$ cat src/rtl/text_console_writer.sv
// Byte-stream text console: interprets printable and control codes and writes
// {attr, 1'b0, char} cells into the 100x30 text RAM, clearing lines as the cursor advances.
module text_console_writer #(
  parameter int         COLS           = 100,
  parameter int         ROWS           = 30,
  parameter logic [7:0] DEFAULT_ATTR   = 8'h0F,
  parameter logic [6:0] BLANK_CHAR     = 7'h20,
  parameter bit         CLEAR_ON_RESET = 1'b1
) (
  input  logic        clk_pix,
  input  logic        reset,
  input  logic        in_valid,
  input  logic [7:0]  in_data,
  output logic        in_ready,
  output logic        ram_ce,
  output logic [11:0] ram_addr,
  output logic [15:0] ram_data,
  output logic [6:0]  cursor_x,
  output logic [4:0]  cursor_y,
  output logic        busy
);

  typedef enum logic [1:0] {IDLE, ESC, CLEAR_LINE, CLEAR_SCREEN} state_t;

  localparam logic [11:0] COLS_A    = 12'(COLS);
  localparam logic [11:0] LAST_CELL = 12'(COLS * ROWS - 1);
  localparam logic [6:0]  LAST_COL  = 7'(COLS - 1);
  localparam logic [4:0]  LAST_ROW  = 5'(ROWS - 1);
  localparam state_t      RST_STATE = CLEAR_ON_RESET ? CLEAR_SCREEN : IDLE;

  state_t      state_q, state_d;
  logic [6:0]  x_q, x_d;
  logic [4:0]  y_q, y_d;
  logic [11:0] row_base_q, row_base_d;
  logic [7:0]  attr_q, attr_d;
  logic [11:0] clr_addr_q, clr_addr_d;
  logic [11:0] clr_end_q, clr_end_d;
  logic        ram_ce_q, ram_ce_d;
  logic [11:0] ram_addr_q, ram_addr_d;
  logic [15:0] ram_data_q, ram_data_d;

  logic        do_newline;
  logic        nl_wrap;
  logic [4:0]  nl_y;
  logic [11:0] nl_base;

  assign in_ready = (state_q == IDLE) || (state_q == ESC);
  assign busy     = (state_q == CLEAR_LINE) || (state_q == CLEAR_SCREEN);
  assign ram_ce   = ram_ce_q;
  assign ram_addr = ram_addr_q;
  assign ram_data = ram_data_q;
  assign cursor_x = x_q;
  assign cursor_y = y_q;

  // Destination row of a newline; the row base is stepped, never multiplied.
  assign nl_wrap = (y_q == LAST_ROW);
  assign nl_y    = nl_wrap ? 5'd0 : y_q + 5'd1;
  assign nl_base = nl_wrap ? 12'd0 : row_base_q + COLS_A;

  always_comb begin
    state_d    = state_q;
    x_d        = x_q;
    y_d        = y_q;
    row_base_d = row_base_q;
    attr_d     = attr_q;
    clr_addr_d = clr_addr_q;
    clr_end_d  = clr_end_q;
    ram_ce_d   = 1'b0;
    ram_addr_d = ram_addr_q;
    ram_data_d = ram_data_q;
    do_newline = 1'b0;

    case (state_q)
      IDLE: begin
        if (in_valid) begin
          if (in_data >= 8'h20 && in_data <= 8'h7E) begin
            ram_ce_d   = 1'b1;
            ram_addr_d = row_base_q + {5'd0, x_q};
            ram_data_d = {attr_q, 1'b0, in_data[6:0]};
            if (x_q == LAST_COL) do_newline = 1'b1;
            else                 x_d = x_q + 7'd1;
          end else begin
            case (in_data)
              8'h0A: do_newline = 1'b1;
              8'h0D: x_d = 7'd0;
              8'h08: if (x_q != 7'd0) x_d = x_q - 7'd1;
              8'h0C: begin
                x_d        = 7'd0;
                y_d        = 5'd0;
                row_base_d = 12'd0;
                clr_addr_d = 12'd0;
                clr_end_d  = LAST_CELL;
                state_d    = CLEAR_SCREEN;
              end
              8'h1B:   state_d = ESC;
              default: ;
            endcase
          end
        end
        if (do_newline) begin
          x_d        = 7'd0;
          y_d        = nl_y;
          row_base_d = nl_base;
          clr_addr_d = nl_base;
          clr_end_d  = nl_base + COLS_A - 12'd1;
          state_d    = CLEAR_LINE;
        end
      end
      ESC: begin
        if (in_valid) begin
          attr_d  = in_data;
          state_d = IDLE;
        end
      end
      CLEAR_LINE, CLEAR_SCREEN: begin
        ram_ce_d   = 1'b1;
        ram_addr_d = clr_addr_q;
        ram_data_d = {attr_q, 1'b0, BLANK_CHAR};
        if (clr_addr_q == clr_end_q) state_d = IDLE;
        else                         clr_addr_d = clr_addr_q + 12'd1;
      end
    endcase
  end

  always_ff @(posedge clk_pix or negedge reset) begin
    if (!reset) begin
      state_q    <= RST_STATE;
      x_q        <= 7'd0;
      y_q        <= 5'd0;
      row_base_q <= 12'd0;
      attr_q     <= DEFAULT_ATTR;
      clr_addr_q <= 12'd0;
      clr_end_q  <= LAST_CELL;
      ram_ce_q   <= 1'b0;
      ram_addr_q <= 12'd0;
      ram_data_q <= 16'd0;
    end else begin
      state_q    <= state_d;
      x_q        <= x_d;
      y_q        <= y_d;
      row_base_q <= row_base_d;
      attr_q     <= attr_d;
      clr_addr_q <= clr_addr_d;
      clr_end_q  <= clr_end_d;
      ram_ce_q   <= ram_ce_d;
      ram_addr_q <= ram_addr_d;
      ram_data_q <= ram_data_d;
    end
  end

endmodule

$ cat config.mk
export PLATFORM = ihp-sg13g2
export DESIGN_NAME = text_console_writer
export DESIGN_NICKNAME = d
export VERILOG_FILES = /design/src/rtl/text_console_writer.sv
export SDC_FILE = /design/constraint.sdc
export NUM_CORES = 1
export LEC_CHECK = 0
export BUFFER_PORTS_ARGS = -buffer_cell sg13g2_buf_4
export CORE_AREA = 35 35 165 168
export DETAILED_ROUTE_END_ITERATION = 12
export DIE_AREA = 0 0 200 203
export GPL_TIMING_DRIVEN = 0
export PLACE_DENSITY = 0.8
export REMOVE_ABC_BUFFERS = 1
export SYNTH_ARGS = -nofsm -noshare
export SYNTH_HDL_FRONTEND = slang
export SYNTH_SLANG_ARGS = --single-unit
export TNS_END_PERCENT = 10
$ cat constraint.sdc
create_clock -name clk_pix -period 2.2 [get_ports clk_pix]
set_input_delay 0.33 -clock clk_pix [delete_from_list [all_inputs] [get_ports clk_pix]]
set_output_delay 0.33 -clock clk_pix [all_outputs]
set_load 0.1 [all_outputs]
* After elaboration in Yosys (flattened, before gate mapping)
Index checks and enable logic that the tools add are counted.
** Word-level totals
- Logic and storage cells :: 103
- Flip-flop bits (word level) :: 87
** Operators by class
- $add $sub $neg :: 8
- Equal/unequal tests :: 23
- $lt $le $gt $ge :: 2
- Multiplexer cells :: 43
- Reduce and logical (&&, ||, !) cells :: 17
** Operators by type and width (number)
- two-way mux 12 bit :: 12
- one-hot mux 12 bit (2 select lines) :: 2
- two-way mux 7 bit :: 5
- equality test 8 x 4 -> 1 bit (second input constant) :: 4
- two-way mux 16 bit :: 2
- one-hot mux 16 bit (2 select lines) :: 1
- two-way mux 5 bit :: 5
- adder 12 x 7 -> 12 bit (second input constant) :: 2
- AND reduction 5 bit :: 3
- one-hot mux 7 bit (2 select lines) :: 1
- adder 12 x 1 -> 12 bit (second input constant) :: 1
- adder 12 x 7 -> 12 bit :: 1
- equality test 12 bit :: 1
- subtractor 12 x 1 -> 12 bit (second input constant) :: 1
- two-way mux 2 bit :: 5
- != test 3 x 2 -> 1 bit (second input constant) :: 3
- equality test 8 x 5 -> 1 bit (second input constant) :: 1
- greater-or-equal comparator 8 x 6 -> 1 bit (second input constant) :: 1
- <= comparator 8 x 7 -> 1 bit (second input constant) :: 1
- != test 2 bit (second input constant) :: 4
- adder 7 x 1 -> 7 bit (second input constant) :: 1
- equality test 7 bit (second input constant) :: 1
- two-way mux 1 bit :: 7
- nonzero test 7 bit :: 1
- 21 further kinds :: 27

* Logic depth before layout (Yosys ltp)
Gate-level depths: netlist of run 1.
- Depth after elaboration :: 7
- Gate-level depth with buffers :: 11
- Depth with buffers taken out :: 8

* Worst setup path before layout of run 1
No wires, ideal clock.
- Kind :: register -> register
- Start point :: reg x_q[0], in the netlist cursor_x[0]
- End point :: reg y_q[1], in the netlist cursor_y[1]
- Stages on the path, launching flop included :: 11
- Data required time :: 2.061 ns
- Data arrival time :: 1.606 ns
- Period minus slack after synthesis :: 1.745 ns
- Setup slack :: 0.455 ns
- Cell sequence :: dfrbpq_1 > buf_8 > nand4_1 > nor4_1 > a21oi_2 > nand3b_1 > buf_4 > nor2_2 > buf_8 > nand2_1 > o21ai_1
** On the way
- Longest elaborated chain between the ends :: 7
- Elaborated cells on any way between the ends :: 10
- Those cells by class :: 2 x eq/ne; 5 x mux; 3 x reduce/logical
** Ends and longest elaborated chain
- start, declared :: RTL line 32 : logic [6:0] x_q, x_d;
- start signal, assigned :: RTL line 128 : x_q <= 7'd0;
- start signal, assigned :: RTL line 139 : x_q <= x_d;
- equality test 7 bit * :: RTL line 80 : if (x_q == LAST_COL) do_newline = 1'b1;
- two-way mux 1 bit * :: RTL line 80
- two-way mux 1 bit * :: RTL line 76 : if (in_data >= 8'h20 && in_data <= 8'h7E) begin
- two-way mux 1 bit * :: RTL line 75 : if (in_valid) begin
- two-way mux 1 bit * :: RTL line 73 : case (state_q)
- != test 2 x 1 -> 1 bit (no source line) / nonzero test 2 bit (equally long branches)
- AND reduction 4 bit (no source line)
- end signal, assigned :: RTL line 140 : y_q <= y_d;
- end, declared :: RTL line 33 : logic [4:0] y_q, y_d;
Every way passes the cells marked *; elsewhere a longest branch is shown, timed or not. The select of a mux whose other input is x is not followed.
A chain may end at the register's enable or synchronous reset.

* Worst setup path after layout of run 1
- Start point :: reg x_q[5], in the netlist cursor_x[5]
- End point :: reg clr_end_q[5]
** On the way
- Longest elaborated chain between the ends :: 7
- Elaborated cells on any way between the ends :: 10
- Those cells by class :: 2 x eq/ne; 5 x mux; 3 x reduce/logical
** Ends and longest elaborated chain
- equality test 7 bit * :: RTL line 80
- two-way mux 1 bit * :: RTL line 80
- two-way mux 1 bit * :: RTL line 76
- two-way mux 1 bit * :: RTL line 75
- two-way mux 1 bit * :: RTL line 73
- != test 2 x 1 -> 1 bit (no source line) / nonzero test 2 bit (equally long branches)
- AND reduction 4 bit (no source line)
- end signal, assigned :: RTL line 144 : clr_end_q <= clr_end_d;
- end, declared :: RTL line 37 : logic [11:0] clr_end_q, clr_end_d;
Marked as above.

==> key figures, run 1 <==
Floorplanning
  • Tapcells: 0
  • Die area: 40600 um^2
  • Core Area: about 17000 um^2
  • Starting Density: 59.6%
  • Die Y: between 200 and 250 um
  • Die Width: 200 um
  • Num rows: 34
  • I/O pin cnt: 54

Power
  • Power per Cell Area: roughly 280 nW/um^2
  • Leakage power: 428 nW
  • Worst vdd ir: between 0.006 and 0.007 V
  • Power consumption: 0.00310 W

Routing
  • DR iter-0 viols: approximately 430
  • Pre-antenna DRT Iters: 5
  • Via count: ~5100
  • Metal2 WL: around 11000 um
  • Wire length per cell: approximately 30 um
  • Metal4 WL: ~1500 um
  • Post-DRT Antenna Nets: 0
  • Drt drc: 0
  • Vias per std cell: between 6 and 7
  • Routed WL: 21900 um
  • Wire length on Metal3: 9270 um

STA
  • RSZ-0062 raised after global routing: false
  • Final hold vios: 0
  • Slew headroom: between 80% and 90%
  • Clock Skews: 0.00629 ns
  • Minimum clock period: approximately 2.0 ns
  • Worst slew pin tran: 0.383 ns
  • # setup viols final: 0
  • Max-fanout violation count: 1
  • Slew Viols, Final: 0
  • Fin crit share: roughly nine tenths
  • FMAX: approximately 0.5 GHz

Critical path
  • CP Cell Sequence: buf_1 -> buf_2 -> nand4_1 -> nor4_1 -> a21oi_2 -> buf_2 -> a21oi_1 -> buf_1 -> buf_1 -> nand2_1 -> o21ai_1
  • Worst R2R End: clr_end_q[5]$_DFFE_PN1P_
  • R2r worst-path depth: 11
  • Crit path capture type: flip-flop
  • Critical path's slowest cell: buf_1
  • Req. time, crit path: 2.40 ns
  • Crit path capture: clr_end_q[5]$_DFFE_PN1P_
  • Crit path kind: flip-flop to flip-flop
  • Slowest Stage Delay on Critical Path: ~0.24 ns
  • Worst reg2reg setup slack: around 0.21 ns
  • CP startpoint: cursor_x[5]$_DFFE_PN0P_
  • Critical Path Source Type: flip-flop
  • FF-to-FF Start: cursor_x[5]$_DFFE_PN0P_
  • Crit path DAT: approximately 2.2 ns
  • Critical Path Fanout Max: 8
  • Critical Path Most Common Cell: buf_1

Logic synthesis
  • Primary FF master, synth: dfrbpq_1
  • Yosys cell types: 40
  • Post-synth top area share: 42.5%
  • Syn avg cell area: between 15 and 20 um^2
  • YS warnings: 1
  • Area contributors post-synth: dfrbpq_1 (42%), o21ai_1 (8.3%), nand2_1 (5.0%)
  • Register bit total from synthesis: 86
  • Synth Instances: approximately 640
  • Synthesized cell area: slightly below 10000 um^2
  • Synth area leader: dfrbpq_1
  • Post-synthesis sequential area ratio: a little over two fifths

CTS
  • CTS buffer count: 17
  • CTS root buf: buf_4
  • Clock transition at the registers of the reported paths: 0.04 ns
  • CTS tree: built
  • Clk buf depth: 2
  • Clk Latency, worst-skew pair: between 0.3 and 0.4 ns
  • Sink Count: 86
  • H-tree Lvls: 4

Layout
  • Area Growth Syn to Fin: 9.97%
  • Final cell count without fillers: roughly 730
  • Share of cells above drive strength 1: about 13%
  • Commonest non-fill, non-tap cell in the layout: o21ai_1
  • Ant diodes: 0
  • Post-layout nets: 736
  • Most frequent cells in the layout: o21ai_1 (91), dfrbpq_1 (85), buf_1 (72), nand2_1 (68), buf_4 (54)
  • Fillers: between 800 and 900

Place
  • Placer Congestion: between 0.4 and 0.5
  • PortBufs: between 50 and 60
  • # placed instances: just over 700
  • Hpwl dp: 16800 um

Run status
  • Outcome: finished with violations
  • Failing checks: max-fanout violations

Global routing
  • First-pass GRT wire length: around 33000 um
  • Grt total ovfl: 0
  • Maximum number of pins on one net before global-route repair: 17
  • Number of global-route vias before repair: just under 5000
  • Initial antenna violation count: 0
  • Total Routing Usage GR: 7.09%

Min path
  • Tightest Hold Check Type: input port to flip-flop

Run
  • Max-cap violations: 0
-- worst max-delay path, delay by kind of cell, from the launching register on --
family                 cells  cell delay (ns)
buffers and inverters      5             0.89
AND/OR/NAND/NOR            3             0.45
AO/OA/AOI/OAI              3             0.36
flip-flops                 1             0.17
-- state kept, by name, summed over array words and instances, names as in the netlist --
name	flops
attr_q	8
clr_addr_q	12
clr_end_q	12
cursor_x	7
cursor_y	5
ram_addr	12
ram_ce	1
ram_data	15
row_base_q	12
state_q	2
-- worst min-delay path by stage --
stage | depth (start not counted) | from | end
after floorplan | 1 | attr_q[0]$_DFFE_PN1P_ | ram_data[8]$_DFFE_PN0P_
final | 2 | in_data[3] | attr_q[3]$_DFFE_PN1P_
after global routing | 2 | in_data[3] | attr_q[3]$_DFFE_PN1P_
after global placement | 1 | attr_q[0]$_DFFE_PN1P_ | ram_data[8]$_DFFE_PN0P_
after CTS | 2 | in_data[3] | attr_q[3]$_DFFE_PN1P_
after detailed placement | 1 | attr_q[1]$_DFFE_PN1P_ | ram_data[9]$_DFFE_PN0P_
-- logic make-up after synthesis --
family / share of synthesized area [%]
compound gates: 16.8
xor+xnor: 5.85
buf+inv: 9.77
flops: 42.5
mux: 2.74
other cells: 0.0732
simple gates: 22.3
-- cells in the mapped netlist (3+ instances only) --
master,n
o21ai_1,91
dfrbpq_1,86
nand2_1,68
a21oi_1,42
xnor2_1,29
nand3_1,23
nor2_1,23
buf_1,19
buf_2,19
inv_1,18
buf_4,17
nor3_1,17
mux2_1,15
a21o_1,14
and2_1,14
nand2b_1,14
nand4_1,13
nor4_1,13
or2_1,12
xor2_1,11
a221oi_1,10
a22oi_1,10
buf_8,10
nand3b_1,9
and3_1,6
and4_1,6
nor2b_1,6
or4_1,6
inv_2,3
or3_1,3
-- cell type report --
type	count	area, um^2	share of cell area (%)
multi-input combinational	463	4740	43.4
clock inverter	10	54.4	0.499
clock buffer	17	392	3.59
timing repair buffer	134	1370	12.6
inverter	22	131	1.20
tie	1	7.26	0.0665
sequential	86	4210	38.6
-- routing by layer --
layer   track usage [%]  up-vias  part of all wire [%]
Metal2             18.0     2372                    50
Metal5                0        -                  0.19
Metal4            0.149        7                   7.1
Metal3             10.9      273                    42
Metal1                -     2470                     -
-- report_power, final --
group	internal, W	total [W]	switching [W]
clock	0.000562	0.000992	0.000430
combinational	0.0000201	0.0000649	0.0000448
sequential	0.00204	0.00204	0
total	0.00262	0.00310	0.000475
-- stage by stage --
stage / util, % / TNS, ns / cell area (um^2) / setup WS (ns) / hold slack (ns)
CTS: 65.4 / 0 / 10900 / 0.00420 / 0.152
global route: 65.5 / 0 / 10900 / 0.0431 / 0.143
finish: 65.5 / 0 / 10900 / 0.205 / 0.169
floorplan: - / -12.19 / 9080 / -0.682 / 0.249
detailed placement: 62.6 / -1.29 / 10400 / -0.201 / 0.276
global placement: 59.1 / -57.47 / 9840 / -1.39 / 0.254
-- what timing repair did --
action,4_1_cts,5_1_grt
cloned,0,0
setup buffers,0,1
hold endpoints to repair,0,0
hold buffers,0,0
endpoints found under the setup margin,21,29
pin swaps,0,0
resized for setup,5,8
(Power assumes the default switching activity.)
==> run 2: changes to the inputs <==
- ABC_AREA: not set -> 1
- ABC_CLOCK_PERIOD_IN_PS: not set -> 2200
- CORE_AREA: 35 35 165 168 -> 35 35 159 162
- DIE_AREA: 0 0 200 203 -> 0 0 194 197
==> key figures, run 2 <==
CTS
  • Clk buf depth: 2
  • CTS root buf: buf_4
  • CTS buffer count: 17
  • CTS tree: built
  • H-tree Lvls: 4
  • Clock transition at the registers of the reported paths: roughly 0.04 ns
  • Sink Count: 86
  • Clk Latency, worst-skew pair: ~0.34 ns

STA
  • RSZ-0062 raised after global routing: false
  • Final hold slack: approximately 0.16 ns
  • # setup viols final: 0
  • FMAX: between 0.4 and 0.5 GHz
  • Slew Viols, Final: 0
  • Final hold vios: 0
  • Worst slew pin tran: 0.408 ns
  • Fin crit share: between 90 and 100%
  • Minimum clock period: 2.00 ns
  • Max-fanout violation count: 1
  • Clock Skews: just over 0.004 ns
  • Slew headroom: a little over four fifths

Global routing
  • Grt total ovfl: 0
  • Number of global-route vias before repair: 4426
  • Total Routing Usage GR: under 10%
  • Maximum number of pins on one net before global-route repair: 17
  • Initial antenna violation count: 0
  • First-pass GRT wire length: between 20000 and 30000 um

Critical path
  • Crit path kind: flip-flop to flip-flop
  • Worst reg2reg setup slack: roughly 0.2 ns
  • FF-to-FF Start: cursor_x[1]$_DFFE_PN0P_
  • Crit-path leading delay family: simple AND/OR/NAND/NOR gates
  • CP Cell Sequence: nand2_2 -> nor3_1 -> nand4_1 -> o21ai_1 -> nand2_2 -> buf_4 -> o21ai_1 -> nand2_2 -> buf_4 -> nand2_2 -> buf_1 -> buf_4 -> inv_1 -> nor2b_1 -> nor2_1 -> nor2_1
  • Crit path DAT: 2.23 ns
  • Crit. path cell count: 16
  • Critical Path Most Common Cell: nand2_2
  • Crit path capture type: flip-flop
  • CP startpoint: cursor_x[1]$_DFFE_PN0P_
  • Req. time, crit path: ~2.4 ns
  • Critical Path Fanout Max: 8
  • Critical Path Source Type: flip-flop
  • R2r worst-path depth: 16
  • Critical path's slowest cell: dfrbpq_1
  • Slowest Stage Delay on Critical Path: about 0.24 ns
  • CP Buf/Inv Count: 5

Layout
  • Final core occ: between 60% and 70%
  • Share of cells above drive strength 1: about 16%
  • Max reg flops: 15
  • Ant diodes: 0
  • Post-layout nets: ~730
  • Commonest non-fill, non-tap cell in the layout: nand2_1
  • Most frequent cells in the layout: nand2_1 (94), dfrbpq_1 (85), o21ai_1 (81), inv_1 (80), buf_4 (57)
  • Area Growth Syn to Fin: 14.8%

Floorplanning
  • Die area: 38200 um^2
  • I/O pin cnt: 54
  • Num rows: 32
  • Die Width: a little under 200 um
  • Core Area: around 15000 um^2
  • Tapcells: 0
  • Die Y: 197 um
  • Starting Density: between 50% and 60%

Run status
  • Failing checks: max-fanout violations
  • Outcome: finished with violations

Place
  • Placer Congestion: a little over 0.5
  • PortBufs: 52
  • Hpwl dp: 15100 um

Routing
  • Routed WL: between 15000 and 20000 um
  • Vias per std cell: about 6.3
  • Wire length per cell: ~26 um
  • Drt drc: 0
  • Via count: approximately 4600
  • DR iter-0 viols: about 220
  • Pre-antenna DRT Iters: 4
  • Post-DRT Antenna Nets: 0

Logic synthesis
  • Syn avg cell area: roughly 14 um^2
  • Synth area leader: dfrbpq_1
  • Most frequent cells after synthesis: nand2_1 (96), dfrbpq_1 (86), o21ai_1 (81), inv_1 (70), nor2_1 (52)
  • Yosys cell types: 30
  • Register bit total from synthesis: 86
  • Primary FF master, synth: dfrbpq_1
  • Synth Instances: slightly above 600
  • Area contributors post-synth: dfrbpq_1 (47%), o21ai_1 (8.2%), nand2_1 (7.8%)
  • Synthesized cell area: just under 9000 um^2
  • Post-synthesis sequential area ratio: a little under half
  • YS warnings: 1
  • Top-count cell post-synth: nand2_1
  • Post-synth top area share: 47.1%

Power
  • Leakage power: roughly 360 nW
  • Worst vdd ir: roughly 0.018 V
  • Power consumption: just under 0.004 W
  • Power per Cell Area: roughly 380 nW/um^2

Run
  • Max-cap violations: 0

Min path
  • Hold_sp: in_data[0]
  • Hold Crit Depth: 2
  • Tightest Hold Check Type: input port to flip-flop
run 2: changes by cell type after synthesis, moves of 10 or more:
| cell | change |
|---|---|
| a221oi_1 | -10 |
| and2_1 | -14 |
| buf_2 | -16 |
| buf_4 | -13 |
| inv_1 | +52 |
| nand2_1 | +28 |
| nand2_2 | +10 |
| nor2_1 | +29 |
| nor4_1 | -10 |
| o21ai_1 | -10 |
| or2_1 | -12 |
run 2: layout make-up:
class	instances	area, um^2
fillers	718	4710
flip-flops and latches	86	4210
multi-input cells	428	3990
repair buffers	105	1180
inverters	77	439
clock buffers	17	392
clock inverters	10	54.4
tie cells	1	7.26
run 2: path summary, 6_finish.rpt:
kind | endpoint
max in group asynchronous | ram_data[11]$_DFFE_PN0P_
min | attr_q[0]$_DFFE_PN1P_
min in group asynchronous | ram_data[4]$_DFFE_PN0P_
min reg2reg | ram_data[9]$_DFFE_PN0P_
max | clr_addr_q[10]$_DFFE_PN0P_
max reg2reg | clr_addr_q[10]$_DFFE_PN0P_
run 2: through the flow:
step | setup WS [ns] | cell area (um^2) | cells | setup TNS [ns]
floorplan | -0.851 | 8630 | 592 | -18.26
global placement | -1.50 | 9390 | 644 | -53.03
detailed placement | -0.577 | 9750 | 694 | -12.08
CTS | 0.0145 | 10200 | 720 | 0
global route | 0.0199 | 10300 | 724 | 0
finish | 0.196 | 10300 | 724 | 0
run 2: metal layers:
metal / GRT usage (%) / wire, um
Metal5: 0 / 12
Metal4: 0 / 782
Metal3: 10.8 / 8660
Metal2: 16.1 / 9480
run 2: power by group:
| group | internal (W) | switching, W |
|---|---|---|
| Sequential | 0.00223 | 0.0000752 |
| Combinational | 0.000212 | 0.000447 |
| Clock | 0.000563 | 0.000422 |
| Total | 0.00300 | 0.000944 |
run 2: cells by family (layout without fill, tap and decap cells):
kind of cell	count (synthesis)	in the layout	share of synthesized area [%]
AO/OA/AOI/OAI	143	143	15.1
flip-flops	86	86	47.1
multiplexers	7	7	1.42
XOR/XNOR	27	27	4.38
other	1	1	0.0811
buffers and inverters	106	209	8.38
AND/OR/NAND/NOR	251	251	23.5
run 2: what timing repair did:
action                                  4_1_cts  5_1_grt
gates resized for setup                      12        4
endpoints found under the setup margin       33       25
setup buffers                                 0        4
hold buffers                                  0        0
==> run 3: changes to the inputs <==
- BUFFER_PORTS_ARGS: -buffer_cell sg13g2_buf_4 -> -buffer_cell sg13g2_buf_2
- CORE_AREA: 35 35 159 162 -> 35 35 155 158
- DIE_AREA: 0 0 194 197 -> 0 0 190 193
- PLACE_DENSITY: 0.8 -> 0.85
==> key figures, run 3 (synthesis results as in run 2) <==
Global routing
  • Initial antenna violation count: 0
  • Maximum number of pins on one net before global-route repair: 17
  • Grt total ovfl: 0
  • First-pass GRT wire length: ~30000 um
  • Number of global-route vias before repair: around 4600
  • Total Routing Usage GR: between 7 and 8%

STA
  • Final hold vios: 0
  • Setup TNS: 0 ns
  • Final hold slack: 0.156 ns
  • Slew Viols, Final: 0
  • Max-fanout violation count: 1
  • Minimum clock period: between 2 and 2.5 ns
  • FMAX: roughly 0.48 GHz
  • Slew headroom: between 80% and 90%
  • Worst slew pin tran: 0.414 ns
  • Clock Skews: around 0.0051 ns
  • Fin crit share: around 94%
  • # setup viols final: 0

Routing
  • Wire length per cell: 26.7 um
  • Pre-antenna DRT Iters: 4
  • Via count: approximately 4700
  • DR iter-0 viols: around 250
  • Vias per std cell: between 6 and 7
  • Post-DRT Antenna Nets: 0
  • Drt drc: 0
  • Routed WL: 19200 um

CTS
  • Hold buffers post-CTS: 0
  • H-tree Lvls: 4
  • Clk Latency, worst-skew pair: between 0.3 and 0.4 ns
  • Clock transition at the registers of the reported paths: about 0.03 ns
  • CTS buffer count: 17
  • Clk buf depth: 2
  • Sink Count: between 80 and 90
  • CTS tree: built
  • CTS root buf: buf_4

Run
  • Max-cap violations: 0

Place
  • # placed instances: between 600 and 700
  • PortBufs: 52
  • Hpwl dp: 15200 um
  • Placer Congestion: slightly above 0.5

Critical path
  • Crit path kind: input port to flip-flop
  • Critical Path Source Type: input port
  • Critical Path Fanout Max: 8
  • Crit path DAT: 2.28 ns
  • Crit path capture type: flip-flop
  • Req. time, crit path: approximately 2.4 ns

Layout
  • Final cell count without fillers: between 700 and 800
  • Ant diodes: 0
  • Most frequent cells in the layout: nand2_1 (94), dfrbpq_1 (84), o21ai_1 (81), inv_1 (79), buf_2 (58)
  • Commonest non-fill, non-tap cell in the layout: nand2_1
  • Area Growth Syn to Fin: 11.5%
  • Share of cells above drive strength 1: about 16%
  • Post-layout nets: 723
  • Max reg flops: 15

Floorplanning
  • Starting Density: between 60 and 70%
  • Tapcells: 0
  • I/O pin cnt: 54
  • Num rows: 31
  • Die Y: about 190 um
  • Core Area: 14000 um^2
  • Die area: 36700 um^2
  • Die Width: ~190 um

Power
  • Leakage power: slightly above 300 nW
  • Worst vdd ir: 0.00842 V
  • Power per Cell Area: approximately 390 nW/um^2

Min path
  • Tightest Hold Check Type: input port to flip-flop

Run status
  • Failing checks: max-fanout violations
  • Outcome: finished with violations
[run 3: path summary, 6_finish.rpt]
path	start	to	slack, ns	cells after the start
worst max register to register	cursor_x[1]$_DFFE_PN0P_	clr_addr_q[10]$_DFFE_PN0P_	0.14	16
worst min-delay path	in_data[0]	attr_q[0]$_DFFE_PN1P_	0.16	2
max in group asynchronous	reset	ram_data[12]$_DFFE_PN0P_	1.09	5
min in group asynchronous	reset	cursor_y[4]$_DFFE_PN0P_	0.33	2
worst min register to register	attr_q[1]$_DFFE_PN1P_	ram_data[9]$_DFFE_PN0P_	0.28	1
worst max-delay path	in_data[1]	clr_addr_q[10]$_DFFE_PN0P_	0.14	20
[run 3: layout make-up]
| class | count | area [um^2] |
|---|---|---|
| inverter | 77 | 441 |
| multi-input combinational | 428 | 3980 |
| timing repair buffer | 101 | 884 |
| fill | 656 | 4030 |
| clock buffer | 17 | 392 |
| tie | 1 | 7.26 |
| clock inverter | 10 | 54.4 |
| sequential | 86 | 4220 |
[run 3: critical path, stage by stage]
cell and delay [ns]:
buf_2 0.08, inv_2 0.06, nor3_1 0.06, nand2_1 0.05, nand2_2 0.12, inv_2 0.07, nand4_1 0.16, o21ai_1 0.09
nand2_2 0.09, buf_1 0.14, o21ai_1 0.11, nand2_2 0.12, buf_1 0.13, buf_2 0.13, nand2_2 0.10, buf_2 0.15
inv_1 0.08, nor2b_1 0.09, nor2_1 0.05, nor2_1 0.05
[run 3: timing repair]
item,4_1_cts,5_1_grt
endpoints found under the setup margin,31,20
resized for setup,14,8
pin swaps,0,1
setup buffers,0,0
[run 3: metrics by stage]
stage / power (W) / utilization [%] / area (um^2) / setup slack (ns)
floorplan: 0.00278 / - / 8630 / -0.851
finish: 0.00391 / 71.2 / 9980 / 0.136
global route: 0.00403 / 71.2 / 9980 / -0.0123
CTS: 0.00392 / 71.1 / 9950 / 0.00743
global placement: 0.00292 / 65.0 / 9110 / -1.42
detailed placement: 0.00295 / 67.7 / 9480 / -0.593
[run 3: per-layer routing]
metal | GRT usage [%] | share of wire [%] | routed length, um
Metal5 | 0 | 0.057 | 11
Metal2 | 17.8 | 49 | 9410
Metal3 | 11.0 | 44 | 8530
Metal4 | 0.144 | 6.6 | 1260
[run 3: report_power, final]
part | total [W] | internal (W) | switching, W
combinational | 0.000627 | 0.000178 | 0.000448
clock | 0.000978 | 0.000562 | 0.000415
sequential | 0.00230 | 0.00223 | 0.0000750
total | 0.00391 | 0.00297 | 0.000939
